==> src/rtl/collision_scan_ctrl_pkg.sv <==
// rtl/collision_scan_ctrl_pkg.sv - shared state encoding, flag indices and coordinate widths
package collision_scan_ctrl_pkg;

    localparam int X_W    = 10;
    localparam int Y_W    = 9;
    localparam int FLAG_W = 4;

    localparam int FLAG_DOWN  = 0;
    localparam int FLAG_UP    = 1;
    localparam int FLAG_RIGHT = 2;
    localparam int FLAG_LEFT  = 3;

    typedef enum logic [1:0] {
        ST_IDLE   = 2'd0,
        ST_ISSUE  = 2'd1,
        ST_DRAIN  = 2'd2,
        ST_FINISH = 2'd3
    } scan_state_t;

endpackage

==> src/rtl/collision_scan_ctrl_scan_valid_pipe.sv <==
// rtl/collision_scan_ctrl_scan_valid_pipe.sv - issue-valid / tile_valid alignment pipe
// Tracks each issued address through ROM and checker latency and qualifies it with tile_valid.
module scan_valid_pipe
    import collision_scan_ctrl_pkg::*;
#(
    parameter int ROM_LAT = 1,
    parameter int CHK_LAT = 1
) (
    input  logic clk,
    input  logic rst,
    input  logic i_issue,
    input  logic i_tile_valid,
    output logic o_acc_en,
    output logic o_pending
);

    localparam int DEPTH = ROM_LAT + CHK_LAT;

    logic [DEPTH-1:0]   r_issue;
    logic [CHK_LAT-1:0] r_tile_valid;

    // tile_valid arrives ROM_LAT after issue, so CHK_LAT more stages line it up with r_issue's tail
    always_ff @(posedge clk or posedge rst) begin
        if (rst) begin
            r_issue      <= '0;
            r_tile_valid <= '0;
        end else begin
            r_issue[0]      <= i_issue;
            r_tile_valid[0] <= i_tile_valid;
            for (int k = 1; k < DEPTH; k++) begin
                r_issue[k] <= r_issue[k-1];
            end
            for (int k = 1; k < CHK_LAT; k++) begin
                r_tile_valid[k] <= r_tile_valid[k-1];
            end
        end
    end

    assign o_acc_en  = r_issue[DEPTH-1] & r_tile_valid[CHK_LAT-1];
    assign o_pending = |r_issue;

endmodule

==> src/rtl/collision_scan_ctrl.sv <==
// rtl/collision_scan_ctrl.sv - per-frame tile scan sequencer for a shared collision checker
// Streams every ROM tile through the checker and publishes the OR of all valid-tile flags.
module collision_scan_ctrl
    import collision_scan_ctrl_pkg::*;
#(
    parameter int N_TILES = 32,
    parameter int AW      = 5,
    parameter int ROM_LAT = 1,
    parameter int CHK_LAT = 1
) (
    input  logic              clk,
    input  logic              rst,
    input  logic              start,
    input  logic [X_W-1:0]    x_blue,
    input  logic [Y_W-1:0]    y_blue,
    output logic [AW-1:0]     tile_addr,
    input  logic [X_W-1:0]    tile_x,
    input  logic [Y_W-1:0]    tile_y,
    input  logic              tile_valid,
    output logic [X_W-1:0]    chk_x_blue,
    output logic [Y_W-1:0]    chk_y_blue,
    output logic [X_W-1:0]    chk_x_ground,
    output logic [Y_W-1:0]    chk_y_ground,
    input  logic [FLAG_W-1:0] chk_flags,
    output logic              busy,
    output logic              done,
    output logic [FLAG_W-1:0] coll_flags
);

    scan_state_t       r_state;
    scan_state_t       w_next_state;
    logic [AW-1:0]     r_tile_addr;
    logic [X_W-1:0]    r_x_blue;
    logic [Y_W-1:0]    r_y_blue;
    logic [FLAG_W-1:0] r_acc;
    logic [FLAG_W-1:0] r_coll_flags;
    logic              w_issue;
    logic              w_busy;
    logic              w_done;
    logic              w_start_scan;
    logic              w_last_addr;
    logic              w_acc_en;
    logic              w_pending;

    assign w_last_addr = (r_tile_addr == AW'(N_TILES - 1));

    always_ff @(posedge clk or posedge rst) begin
        if (rst) begin
            r_state <= ST_IDLE;
        end else begin
            r_state <= w_next_state;
        end
    end

    always_comb begin
        w_next_state = r_state;
        case (r_state)
            ST_IDLE: begin
                if (start) w_next_state = ST_ISSUE;
            end
            ST_ISSUE: begin
                if (w_last_addr) w_next_state = ST_DRAIN;
            end
            ST_DRAIN: begin
                if (!w_pending) w_next_state = ST_FINISH;
            end
            ST_FINISH: begin
                w_next_state = start ? ST_ISSUE : ST_IDLE;
            end
            default: w_next_state = ST_IDLE;
        endcase
    end

    // FINISH accepts a new frame tick so scans can run back to back
    always_comb begin
        w_issue      = 1'b0;
        w_busy       = 1'b1;
        w_done       = 1'b0;
        w_start_scan = 1'b0;
        case (r_state)
            ST_IDLE: begin
                w_busy       = 1'b0;
                w_start_scan = start;
            end
            ST_ISSUE: begin
                w_issue = 1'b1;
            end
            ST_DRAIN: begin
                w_issue = 1'b0;
            end
            ST_FINISH: begin
                w_done       = 1'b1;
                w_start_scan = start;
            end
            default: begin
                w_busy = 1'b0;
            end
        endcase
    end

    scan_valid_pipe #(
        .ROM_LAT (ROM_LAT),
        .CHK_LAT (CHK_LAT)
    ) u_valid_pipe (
        .clk          (clk),
        .rst          (rst),
        .i_issue      (w_issue),
        .i_tile_valid (tile_valid),
        .o_acc_en     (w_acc_en),
        .o_pending    (w_pending)
    );

    always_ff @(posedge clk or posedge rst) begin
        if (rst) begin
            r_tile_addr <= '0;
            r_x_blue    <= '0;
            r_y_blue    <= '0;
            r_acc       <= '0;
        end else if (w_start_scan) begin
            r_tile_addr <= '0;
            r_x_blue    <= x_blue;
            r_y_blue    <= y_blue;
            r_acc       <= '0;
        end else begin
            if (w_issue && !w_last_addr) begin
                r_tile_addr <= r_tile_addr + AW'(1);
            end else if (r_state == ST_FINISH) begin
                r_tile_addr <= '0;
            end
            if (w_acc_en) begin
                r_acc <= r_acc | chk_flags;
            end
        end
    end

    // Published word changes only on entry to FINISH, so consumers never see a partial OR
    always_ff @(posedge clk or posedge rst) begin
        if (rst) begin
            r_coll_flags <= '0;
        end else if (r_state == ST_DRAIN && w_next_state == ST_FINISH) begin
            r_coll_flags <= r_acc;
        end
    end

    assign tile_addr    = r_tile_addr;
    assign chk_x_blue   = r_x_blue;
    assign chk_y_blue   = r_y_blue;
    assign chk_x_ground = tile_x;
    assign chk_y_ground = tile_y;
    assign busy         = w_busy;
    assign done         = w_done;
    assign coll_flags   = r_coll_flags;

endmodule

==> config.mk <==
export PLATFORM = asap7
export DESIGN_NAME = collision_scan_ctrl
export DESIGN_NICKNAME = d
export VERILOG_FILES = /design/src/rtl/collision_scan_ctrl_pkg.sv /design/src/rtl/collision_scan_ctrl_scan_valid_pipe.sv /design/src/rtl/collision_scan_ctrl.sv
export SDC_FILE = /design/constraint.sdc
export NUM_CORES = 1
export LEC_CHECK = 0
export BUFFER_PORTS_ARGS = -buffer_cell BUFx2_ASAP7_75t_R
export CAP_MARGIN = 20
export CORE_MARGIN = 1
export CORE_UTILIZATION = 30
export CORNER = WC
export DETAILED_ROUTE_END_ITERATION = 8
export PLACE_DENSITY = 0.66
export SETUP_SLACK_MARGIN = 50.0
export SLEW_MARGIN = 10
export SYNTH_ARGS = -nofsm -noshare
export SYNTH_HDL_FRONTEND = slang
export SYNTH_HIERARCHICAL = 1
export SYNTH_MINIMUM_KEEP_SIZE = 0
export SYNTH_SLANG_ARGS = --single-unit
export TNS_END_PERCENT = 5
==> constraint.sdc <==
# times in ps, capacitances in fF
create_clock -name clk -period 910 [get_ports clk]
set_input_delay 45.5 -clock clk [delete_from_list [all_inputs] [get_ports clk]]
set_output_delay 45.5 -clock clk [all_outputs]
set_load 1 [all_outputs]
## Word-level counts from Yosys, hierarchy flattened

Index checks and enable logic that the tools add are counted.

- Input bits: 46
- Memory bits (writable): 0
- Memories kept: 0
- Register bits: 37
- Latch bits: 0
- Output and inout bits: 49
- ROM bits: 0

- Bitwise gates (word level): 2
- $lt $le $gt $ge: 0
- Reduce and logical (&&, ||, !) cells: 8
- Mux-type cells: 14
- $add $sub $neg: 1
- Div/mod/pow operators: 0
- Equality and inequality tests: 5
- $mul: 0
- Shift-type cells: 0

Operators by type and width:

| kind | count |
|---|---|
| 5-bit two-way mux | 3 |
| 4-bit two-way mux | 2 |
| 2-bit case mux with 4 select lines | 1 |
| 2-bit == test, second input constant | 3 |
| 2-bit two-way mux | 3 |
| 5-bit by 1-bit adder with 5-bit output, second input constant | 1 |
| 5-bit == test, second input constant | 1 |
| 1-bit two-way mux | 5 |
| 4-bit bitwise OR | 1 |
| 2-bit OR reduction | 2 |
| 3-bit nonzero test | 1 |
| 2-bit by 1-bit == test with 1-bit output, second input constant | 1 |
| 1-bit logical AND | 2 |
| 2-bit zero test | 1 |
| 2-bit nonzero test | 1 |
| 1-bit AND | 1 |
| 1-bit zero test | 1 |

## Logic depth before layout (Yosys ltp)

Gate-level depths: netlist of run 1.

- Depth in word-level cells: 5
- Mapped depth: 6

## Cells and area by module

The synthesis of run 1 kept the hierarchy.

By module, submodules not included:

| module | times used | area an instance (um^2) | cells each |
|---|---|---|---|
| collision_scan_ctrl | 1 | 24.961 | 185 |
| scan_valid_pipe | 1 | 1.575 | 8 |

## Least setup slack after synthesis of run 1

OpenSTA, ideal clock, no wires.

- Kind: register -> register
- Start point: register r_tile_addr[1], in the netlist tile_addr[1]
- End point: register r_tile_addr[3], in the netlist tile_addr[3]
- Clock period less this slack: 354.3 ps
- Data arrival time: 321.3 ps
- Buffers on the path: 1
- Path slack: 555.7 ps
- Cell stages (with the launch flop): 6
- Setup time: 33.0 ps
- Required time: 877.0 ps
- Cells stage by stage: DFFASRHQNx1 > OR3x1 > OR3x1 > OAI21x1 > AO32x1 > BUFx3

- Longest elaborated chain between the ends: 5
- Elaborated cells on any way between the ends: 7

RTL lines:

| what | line | text |
|---|---|---|
| start, declared | collision_scan_ctrl.sv:32 | `logic [AW-1:0] r_tile_addr;` |
| start signal, assigned | collision_scan_ctrl.sv:126 | `r_tile_addr <= r_tile_addr + AW'(1);` |
| parallel branches: the longest is 5 deep, another holds 5-bit by 1-bit adder with 5-bit output | -- |  |

Parallel ways; which one is timed is not known.
A chain may end at the register's enable or synchronous reset.

## Final worst setup path of run 1

- Start point: register r_state[1]
- End point: register r_y_blue[4], in the netlist chk_y_blue[4]

- Longest elaborated chain between the ends: 3
- Elaborated cells on any way between the ends: 4

RTL lines:

| what | line | text |
|---|---|---|
| start, declared | collision_scan_ctrl.sv:30 | `scan_state_t r_state;` |
| start signal, assigned | collision_scan_ctrl.sv:51 | `r_state <= w_next_state;` |
| 2-bit == test / 2-bit zero test (equally long branches) | collision_scan_ctrl.sv:80 | `case (r_state)` |
| 2-bit OR reduction (no line) (*) | -- |  |
| 1-bit two-way mux (*) | collision_scan_ctrl.sv:80 |  |
| end signal, assigned | collision_scan_ctrl.sv:122 | `r_y_blue <= y_blue;` |
| end, declared | collision_scan_ctrl.sv:34 | `logic [Y_W-1:0] r_y_blue;` |

Every way passes the cells marked *; elsewhere a longest branch is shown, timed or not.

==> results of run 1 <==
==> Yosys cell counts, types with 3 or more instances <==
master	count	share of area, %
INVx1	38	6.3
DFFASRHQNx1	37	53
AO21x1	31	10
BUFx2	23	6.3
OA21x2	23	8.8
NAND2x1	6	2.0
BUFx3	5	1.6
AND2x2	4	1.3
OR3x1	4	1.3
NAND2x2	3	1.6
NOR2x1	3	0.99
==> through the flow <==
step | utilization [%] | cells | setup slack, ps
2_1_floorplan | - | 228 | 556
3_3_place_gp | 37.2 | 323 | 479
3_5_place_dp | 37.2 | 323 | 470
4_1_cts | 39.9 | 353 | 462
5_1_grt | 39.9 | 353 | 449
6_report | 39.9 | 353 | 467
==> worst max-delay path, cell delays in order (launching register included) <==
cell         delay [ps]
DFFASRHQNx1         148
XNOR2x2             117
NAND2x2              88
OA21x2               56
==> how the worst max path moves through the flow <==
stage | startpoint | endpoint | slack [ps] | cells after the start
floorplan | tile_addr[1] | tile_addr[3] | 556 | 5
global route | r_state[1] | chk_y_blue[4] | 449 | 3
global placement | r_state[1] | chk_y_blue[4] | 479 | 3
CTS | r_state[1] | chk_y_blue[4] | 462 | 3
finish | r_state[1] | chk_y_blue[4] | 467 | 3
detailed placement | r_state[1] | chk_x_blue[6] | 470 | 3
==> per-layer routing <==
metal	vias up	GRT usage [%]	share of wire, %
M2	980	10.7	39
M1	724	-	-
M4	56	2.55	9.5
M3	80	8.76	44
M7	-	0	0
M6	0	0.193	0
M5	8	2.46	6.6
==> sequential cells by signal (all words and copies together) (netlist names) <==
signal / flops
u_valid_pipe/r_tile_valid: 1
chk_x_blue: 10
tile_addr: 5
u_valid_pipe/r_issue: 2
r_acc: 4
r_state: 2
chk_y_blue: 9
coll_flags: 4
==> cell type report <==
cell class | count | area share (%)
clock buffer | 7 | 1.79
inverter | 40 | 5.29
multi-input combinational | 85 | 24.6
sequential | 37 | 41.0
tap | 68 | 5.80
tie | 37 | 4.73
timing repair buffer | 79 | 16.8
==> kinds of logic (layout without fill, tap and decap cells) <==
kind of cell	Yosys count	after routing	synth area share (%)
flops	37	37	52.9
other cells	2	37	0.330
buf+inv	69	126	15.2
simple gates	23	23	8.46
compound gates	60	60	22.0
xor+xnor	2	2	1.21
==> power by group through the flow <==
stage	Clock, mW	Sequential [mW]	Combinational, mW
6_report	0.0193	0.0686	0.0710
5_1_grt	0.0207	0.0695	0.0757
4_1_cts	0.0197	0.0687	0.0722
3_5_place_dp	0	0.0697	0.0709
3_3_place_gp	0	0.0695	0.0702
2_1_floorplan	0	0.0679	0.0555
==> out/qor.csv, run 1 <==
stage;metric;value;unit
yosys;unique cell type count in the Yosys netlist;23;
timing;Tmin final;443;ps
cts;root cell of the clock tree;BUFx2;
grt;first-pass GRT wire length;847;um
final_layout;Multi-input gate area;8.40;um2
grt;grt total ovfl;0;
cts;clock slew seen by the registers of the worst setup and hold paths;49;ps
timing;WHS;16.7;ps
final_layout;most frequent cells in the layout;BUFx2, INVx1, DFFASRHQNx1, TIEHIx1, AO21x1;
worst_hold_path;Hold Crit Depth;3;
cts;CTS tree;built;
yosys;warnings from Yosys;33;
final_layout;Nets;331;
yosys;synthesized area per cell;0.137;um2
detailed_routing;initial DRC count;34;
placement;port bufs;56;
final_layout;commonest non-fill, non-tap cell in the layout;BUFx2;
final_layout;diodes inserted;0;
detailed_routing;DR DRC count;0;
cts;clock tree sinks;37;
floorplan;Rows;34;
power;PwrDens;4640;nW/um2
worst_hold_path;worst min-delay path startpoint;tile_valid;
timing;Sum Neg Setup Slack;0;ps
yosys;Top FF cell, synth;DFFASRHQNx1;
power;switching share of power;32.2;%
detailed_routing;wire per inst;1.42;um
cts;Hold Buf Count CTS;23;
timing;Slew HR;29.1;%
power;Peak VDD IR;0.885;mV
placement;Routability Congestion;0.513;
worst_hold_path;Hold Path End;u_valid_pipe/r_tile_valid;
cts;Clock Latency Late Sink;75;ps
detailed_routing;M2 WL;197;um
flow_run;Max Cap Violations;0;
floorplan;die area;130;um2
floorplan;die height;11.4;um
power;Reg power frac;43.2;%
outcome;status;finished clean;
timing;RSZ-0062 raised after global routing;false;
final_layout;Synth-to-Final Area Change;28.9;%
setup_path;CP Capture Type;flip-flop;
worst_hold_path;Hold WC Path Type;in2reg;
yosys;mapped cell area;26.5;um2
cts;CTS buffer count;5;
detailed_routing;total number of vias;1848;
timing;Setup-failing EPs final;0;
power;combinational power share;44.7;%
yosys;sequential area share after synthesis;52.9;%
setup_path;R2R setup slack;467;ps
cts;Max clock buf depth;2;
grt;vias in the first global route;1909;
power;switching pwr;0.0512;mW
placement;post-placement cell area;31.9;um2
final_layout;area occupied by registers;14.0;um2
yosys;synthesized flop and latch total;37;
grt;GRT Util Overall;4.95;%
detailed_routing;Via density;5.24;
setup_path;CP Data Arrival Time;491;ps
floorplan;DIE WIDTH;11.4;um
timing;worst-margin pin slew;227;ps
setup_path;r2r startpoint;r_state[1];
setup_path;Required @ worst endpoint;958;ps
detailed_routing;DR WL M3;223;um
timing;Hold Fails Final Rpt;0;
grt;largest net degree at the start of global routing;35;
floorplan;I/O pin total;95;
detailed_routing;Total Wirelength;503;um
floorplan;starting density of the core;30.9;%
timing;fin crit share;48.6;%
power;Lkg Pwr;309;nW
floorplan;Core Footprint;85.8;um2
timing;Fmax achieved;2260;MHz
yosys;Post-Syn Instances;193;
setup_path;Worst R2R Path Depth;3;
setup_path;crit path kind;reg2reg;
power;clock network fraction of design power;12.1;%
setup_path;CP max FO;23;
yosys;async set or reset register ratio after synthesis;100;%
cts;postcts setup bufs;0;
final_layout;fillers;460;
final_layout;Finished Cell Area;34.2;um2
placement;DP Wirelength;390;um
timing;final count of pins violating max slew;0;
timing;clock skew;6.85;ps
setup_path;crit path launch type;flip-flop;
setup_path;worst r2r dst;chk_y_blue[4];
detailed_routing;post-route ant nets;0;
detailed_routing;TritonRoute pass-1 iters;2;
power;total power;0.159;mW
power;internal power;0.107;mW
final_layout;share of layout cells above drive strength 1;42.8;%
detailed_routing;DR WL M4;48;um
cts;post_cts resized;0;
cts;CTS H-Tree Depth;2;
No activity file was read; power rests on OpenSTA's default activity.
==> run 2: changes to the inputs <==
- ABC_AREA: unset -> 1
- PLACE_DENSITY: 0.66 -> 0.67
- clock period: 910 -> 370 ps (I/O delays scaled with it)
==> run 2 against run 1 <==
Area after synthesis up 3.5%. Sequential power rose by 150%. First-iteration DRC count did not move. Clock skew increased by 1.8 ps. Critical endpoint unchanged. Largest power group unchanged.
==> out/qor.csv, run 2 <==
stage;metric;value;unit;change
yosys;unique cell type count in the Yosys netlist;25;;was 23
floorplan;die height;11.6;um;was 11.4 um
setup_path;worst path cell trace;XNOR2x1, AND2x4, INVx5, AO21x2;;was XNOR2x2, NAND2x2, OA21x2
grt;GRT Util Overall;4.85;%;was 4.95%
timing;clock skew;8.65;ps;was 6.85 ps
detailed_routing;TritonRoute pass-1 iters;3;;was 2
final_layout;final core occ;41.4;%;was 39.9%
timing;fin crit share;88.0;%;was 48.6%
final_layout;commonest non-fill, non-tap cell in the layout;BUFx2;;unchanged
yosys;async set or reset register ratio after synthesis;100;%;unchanged
grt;first-pass GRT wire length;839;um;was 847 um
floorplan;I/O pin total;95;;unchanged
cts;CTS H-Tree Depth;2;;unchanged
yosys;Post-Syn Instances;191;;was 193
cts;CTS buffer count;5;;unchanged
timing;Fmax achieved;3070;MHz;was 2260 MHz
detailed_routing;post-route ant nets;0;;unchanged
timing;Hold Fails Final Rpt;0;;unchanged
setup_path;Required @ worst endpoint;423;ps;was 958 ps
grt;largest net degree at the start of global routing;35;;unchanged
yosys;Top FF cell, synth;DFFASRHQNx1;;unchanged
power;Peak VDD IR;2.71;mV;was 0.885 mV
floorplan;Rows;35;;was 34
timing;RSZ-0062 raised after global routing;true;;was false
floorplan;starting density of the core;30.6;%;was 30.9%
timing;Tmin final;326;ps;was 443 ps
floorplan;die area;134;um2;was 130 um2
floorplan;Core Footprint;89.8;um2;was 85.8 um2
yosys;warnings from Yosys;33;;unchanged
detailed_routing;DR DRC count;0;;unchanged
placement;port bufs;56;;unchanged
yosys;mapped cell area;27.5;um2;was 26.5 um2
final_layout;max reg flops;10;;unchanged
yosys;area leader, netlist;DFFASRHQNx1;;unchanged
timing;final count of pins violating max slew;0;;unchanged
setup_path;CP top delay family;flip-flops;;unchanged
timing;Setup-failing EPs final;0;;unchanged
timing;Slew HR;28.6;%;was 29.1%
timing;Sum Neg Setup Slack;0;ps;unchanged
grt;grt total ovfl;0;;unchanged
cts;clock slew seen by the registers of the worst setup and hold paths;61;ps;was 49 ps
setup_path;slowest cell delay on critical path;120;ps;was 148 ps
power;PwrDens;11900;nW/um2;was 4640 nW/um2
final_layout;Nets;357;;was 331
grt;vias in the first global route;1907;;was 1909
setup_path;CP max stage cell;DFFASRHQNx1;;unchanged
setup_path;CP Capture Type;flip-flop;;unchanged
cts;CTS tree;built;;unchanged
timing;worst-margin pin slew;228;ps;was 227 ps
yosys;Post-synth top cells;DFFASRHQNx1, INVx1, BUFx2, AND3x1, AO21x2;;was INVx1, DFFASRHQNx1, AO21x1, BUFx2, OA21x2
final_layout;most frequent cells in the layout;BUFx2, DFFASRHQNx1, TIEHIx1;;was BUFx2, INVx1, DFFASRHQNx1, TIEHIx1, AO21x1
placement;DP Wirelength;377;um;was 390 um
detailed_routing;total number of vias;1996;;was 1848
yosys;most common cell in the netlist;DFFASRHQNx1;;was INVx1
yosys;synthesized area per cell;0.144;um2;was 0.137 um2
yosys;synthesized flop and latch total;37;;unchanged
final_layout;fillers;456;;was 460
cts;clock tree sinks;37;;unchanged
setup_path;crit path launch type;flip-flop;;unchanged
yosys;sequential area share after synthesis;51.1;%;was 52.9%
setup_path;CP Buf/Inv Count;1;;was 0
detailed_routing;initial DRC count;34;;unchanged
worst_hold_path;Hold WC Path Type;in2reg;;unchanged
detailed_routing;Total Wirelength;510;um;was 503 um
power;Lkg Pwr;355;nW;was 309 nW
cts;root cell of the clock tree;BUFx2;;unchanged
setup_path;CP Data Arrival Time;379;ps;was 491 ps
yosys;top post-synthesis cells by area;DFFASRHQNx1, AO21x2, AND3x1;;was DFFASRHQNx1, AO21x1, OA21x2
detailed_routing;Via density;5.23;;was 5.24
cts;Max clock buf depth;2;;unchanged
setup_path;crit path kind;reg2reg;;unchanged
final_layout;share of layout cells above drive strength 1;47.4;%;was 42.8%
flow_run;Max Cap Violations;0;;unchanged
cts;Clock Latency Late Sink;81;ps;was 75 ps
placement;Routability Congestion;0.504;;was 0.513
yosys;Synth top area share;51.1;%;was 52.9%
setup_path;CP max FO;20;;was 23
detailed_routing;wire per inst;1.34;um;was 1.42 um
final_layout;diodes inserted;0;;unchanged
timing;WHS;5.08;ps;was 16.7 ps
floorplan;DIE WIDTH;11.6;um;was 11.4 um
final_layout;Synth-to-Final Area Change;35.4;%;was 28.9%
outcome;status;finished clean;;unchanged
[run 2: cell types whose count changed in the layout (fill, tap and decap cells not counted), moves of 4 or more]
| cell | before | now |
|---|---|---|
| BUFx3 | 0 | 5 |
| INVx1 | 37 | 31 |
| NOR2x1 | 3 | 7 |
| OA21x2 | 23 | 1 |
| OAI21x1 | 1 | 5 |
| AO21x2 | 0 | 19 |
| BUFx2 | 85 | 102 |
| AO21x1 | 31 | 6 |
| AOI21x1 | 1 | 7 |
| AND3x1 | 2 | 19 |
[run 2: worst paths after layout]
path	startpoint	end	slack [ps]	cells past startpoint
worst max-delay path	r_state[0]	chk_y_blue[4]	44	4
worst min-delay path	x_blue[2]	chk_x_blue[2]	5	4
worst max register to register	r_state[0]	chk_y_blue[4]	44	4
worst min register to register	u_valid_pipe/r_issue[0]	u_valid_pipe/r_issue[1]	84	1
max in group asynchronous	rst	chk_x_blue[3]	296	3
min in group asynchronous	rst	u_valid_pipe/r_issue[1]	6	5
[run 2: what timing repair did]
item / CTS / global route
setup buffers: 2 / 6
hold endpoints to repair: 61 / 2
resized for setup: 2 / 8
gates cloned: 0 / 1
pin swaps: 1 / 1
setup endpoints to repair: 32 / 34
hold buffers: 33 / 2
[run 2: per-stage QoR]
step / std cells / cell area, um2 / setup WS (ps) / total power [mW]
2_1_floorplan: 226 / 29.0 / 46.8 / 0.338
4_1_cts: 373 / 36.2 / 37.4 / 0.434
6_report: 382 / 37.2 / 44.4 / 0.442
3_5_place_dp: 330 / 33.0 / 36.8 / 0.378
5_1_grt: 382 / 37.2 / 35.7 / 0.462
3_3_place_gp: 330 / 33.0 / 41.6 / 0.376
[run 2: area by class of cell]
cell class | instances | area, um2 | area share, %
Clock buffer | 5 | 0.365 | 0.980
Clock inverter | 3 | 0.262 | 0.706
Inverter | 36 | 1.72 | 4.63
Timing Repair inverter | 1 | 0.0437 | 0.118
Multi-Input combinational cell | 89 | 9.33 | 25.1
Tap cell | 70 | 2.04 | 5.49
Sequential cell | 37 | 14.0 | 37.7
Tie cell | 37 | 1.62 | 4.35
Timing Repair Buffer | 104 | 7.77 | 20.9
[run 2: kinds of logic after synthesis]
group | after synthesis | synth area share, %
AND/OR/NAND/NOR | 50 | 18.3
flip-flops | 37 | 51.1
other | 2 | 0.319
buffers and inverters | 63 | 15.2
XOR/XNOR | 1 | 0.637
AO/OA/AOI/OAI | 38 | 14.4
[run 2: worst min-delay path: stages]
cell and delay (ps):
BUFx2 23, BUFx2 26, AND3x1 22, AO21x2 29
[run 2: metal layers]
metal  wire, um  share of wire [%]  global-route usage (%)
M5           27                5.3                    1.91
M4           58                 11                    2.29
M6            0                  0                   0.188
M7            0                  0                       0
M3          246                 48                    9.75
M2          176                 35                    9.78
[run 2: power breakdown]
group,internal (mW),switching [mW]
Clock,0.0145,0.0336
Sequential,0.149,0.0219
Combinational,0.113,0.110
Total,0.277,0.165
==> run 3: changes to the inputs <==
--- a/config.mk
+++ b/config.mk
@@ -10,2 +10,3 @@
 export CAP_MARGIN = 20
+export CORE_ASPECT_RATIO = 1.2
 export CORE_MARGIN = 1
==> constraint.sdc (replaced) <==
# times in ps, capacitances in fF
create_clock -name clk -period 370 [get_ports clk]
set_input_delay 37 -clock clk [delete_from_list [all_inputs] [get_ports clk]]
set_output_delay 37 -clock clk [all_outputs]
set_load 1 [all_outputs]
==> run 3 against run 2 <==
Sequential cell count unchanged. Setup slack better by 1.9 ps. First-iteration DRC count down 8.8%. Register-to-register slack better by 2 ps. Sequential share of layout area down 0.32 points. Clock-buffer cell count up 2. Largest power group unchanged.
==> out/qor.csv, run 3 (synthesis gave the netlist of run 2 again) <==
stage;metric;value;unit;change
setup_path;crit path kind;reg2reg;;unchanged
floorplan;starting density of the core;30.8;%;was 30.6%
floorplan;Core Footprint;89.2;um2;was 89.8 um2
final_layout;most frequent cells in the layout;BUFx2, DFFASRHQNx1, TIEHIx1;;unchanged
timing;Setup-failing EPs final;0;;unchanged
setup_path;r2r startpoint;r_state[1];;was r_state[0]
floorplan;die height;12.5;um;was 11.6 um
detailed_routing;post-route ant nets;0;;unchanged
power;PwrDens;12100;nW/um2;was 11900 nW/um2
detailed_routing;Total Wirelength;531;um;was 510 um
grt;largest net degree at the start of global routing;35;;unchanged
detailed_routing;M2 WL;171;um;was 176 um
cts;CTS buffer count;5;;unchanged
floorplan;I/O pin total;95;;unchanged
timing;Tmin final;324;ps;was 326 ps
detailed_routing;TritonRoute pass-1 iters;4;;was 3
cts;Max clock buf depth;2;;unchanged
setup_path;CP Capture Type;flip-flop;;unchanged
placement;post-placement cell area;33.2;um2;was 33.0 um2
timing;clock skew;7.36;ps;was 8.65 ps
detailed_routing;DR WL M4;50;um;was 58 um
cts;root cell of the clock tree;BUFx2;;unchanged
detailed_routing;initial DRC count;31;;was 34
floorplan;die area;134;um2;about the same
flow_run;Max Cap Violations;0;;unchanged
timing;fin crit share;87.5;%;was 88.0%
grt;vias in the first global route;1842;;was 1907
detailed_routing;Via density;5.08;;was 5.23
grt;first-pass GRT wire length;798;um;was 839 um
timing;Hold Fails Final Rpt;0;;unchanged
final_layout;diodes inserted;0;;unchanged
detailed_routing;DR WL M3;266;um;was 246 um
floorplan;DIE WIDTH;10.7;um;was 11.6 um
power;Peak VDD IR;2.35;mV;was 2.71 mV
final_layout;commonest non-fill, non-tap cell in the layout;BUFx2;;unchanged
setup_path;Critical Path Start;r_state[1];;was r_state[0]
cts;clock slew seen by the registers of the worst setup and hold paths;51;ps;was 61 ps
timing;RSZ-0062 raised after global routing;true;;unchanged
setup_path;Required @ worst endpoint;418;ps;was 423 ps
detailed_routing;wire per inst;1.38;um;was 1.34 um
final_layout;fillers;456;;unchanged
worst_hold_path;Hold WC Path Type;in2reg;;unchanged
outcome;status;finished clean;;unchanged
cts;Clock Latency Late Sink;76;ps;was 81 ps
timing;final count of pins violating max slew;0;;unchanged
worst_hold_path;worst min-delay path startpoint;y_blue[2];;was x_blue[2]
final_layout;Finished Cell Area;37.5;um2;was 37.2 um2
final_layout;max reg flops;10;;unchanged
cts;clock tree sinks;37;;unchanged
placement;port bufs;56;;unchanged
detailed_routing;DR DRC count;0;;unchanged
timing;Fmax achieved;3090;MHz;was 3070 MHz
timing;worst-margin pin slew;225;ps;was 228 ps
detailed_routing;total number of vias;1955;;was 1996
power;total power;0.454;mW;was 0.442 mW
final_layout;share of layout cells above drive strength 1;48.2;%;was 47.4%
cts;CTS H-Tree Depth;2;;unchanged
grt;GRT Util Overall;4.78;%;was 4.85%
final_layout;final core occ;42.0;%;was 41.4%
placement;Routability Congestion;0.529;;was 0.504
setup_path;crit path launch type;flip-flop;;unchanged
floorplan;Rows;38;;was 35
final_layout;Synth-to-Final Area Change;36.6;%;was 35.4%
timing;Sum Neg Setup Slack;0;ps;unchanged
setup_path;CP max FO;10;;was 20
timing;Slew HR;29.7;%;was 28.6%
setup_path;CP Data Arrival Time;371;ps;was 379 ps
cts;CTS tree;built;;unchanged
grt;grt total ovfl;0;;unchanged
placement;DP Wirelength;391;um;was 377 um
power;Lkg Pwr;365;nW;was 355 nW
final_layout;Nets;355;;was 357
-- run 3: cell type report --
type | instances | area [um2] | share of cell area (%)
repair inverters | 1 | 0.117 | 0.311
inverters | 36 | 1.78 | 4.74
well taps | 76 | 2.22 | 5.91
flip-flops and latches | 37 | 14.0 | 37.4
tie cells | 37 | 1.62 | 4.32
repair buffers | 102 | 7.74 | 20.6
clock buffers | 7 | 0.612 | 1.63
multi-input cells | 89 | 9.39 | 25.0
-- run 3: layer usage --
metal | vias up | share of wire [%] | global-route usage [%]
M1 | 766 | - | -
M2 | 998 | 32 | 9.01
M3 | 115 | 50 | 9.83
M4 | 64 | 9.4 | 2.13
M5 | 12 | 7.7 | 2.35
M6 | 0 | 0.19 | 0.341
M7 | - | 0 | 0
-- run 3: repair_timing --
action / 4_1_cts / 5_1_grt
endpoints found under the setup margin: 33 / 30
cloned: 0 / 1
pin swaps: 2 / 4
resized for setup: 2 / 18
hold buffers: 11 / 16
setup buffers: 2 / 12
endpoints found under the hold margin: 11 / 16
-- run 3: worst paths after layout --
path                       cells past startpoint  slack [ps]                 endpoint
setup / recovery                               5          46            chk_y_blue[8]
hold / removal                                 3           8            chk_y_blue[2]
setup reg to reg                               5          46            chk_y_blue[8]
hold reg to reg                                1          85                 r_acc[1]
max in group asynchronous                      3         275            chk_y_blue[8]
min in group asynchronous                      4          14  u_valid_pipe/r_issue[1]
-- run 3: worst max-delay path, stage by stage (launching register included) --
cell,delay (ps)
DFFASRHQNx1,104
BUFx3,38
XNOR2x1,43
AND2x4,52
INVx6,23
AO21x2,34
-- run 3: power by group --
part | total (mW) | switching [mW] | internal, mW
sequential | 0.171 | 0.0218 | 0.149
clock | 0.0478 | 0.0278 | 0.0200
combinational | 0.235 | 0.117 | 0.118
-- run 3: per-stage QoR --
step	hold slack (ps)	cells	setup WS, ps
floorplan	18.1	226	46.8
global placement	44.0	336	27.9
detailed placement	43.9	336	20.2
CTS	0.207	356	28.2
global route	0.187	385	36.5
finish	8.25	385	46.3
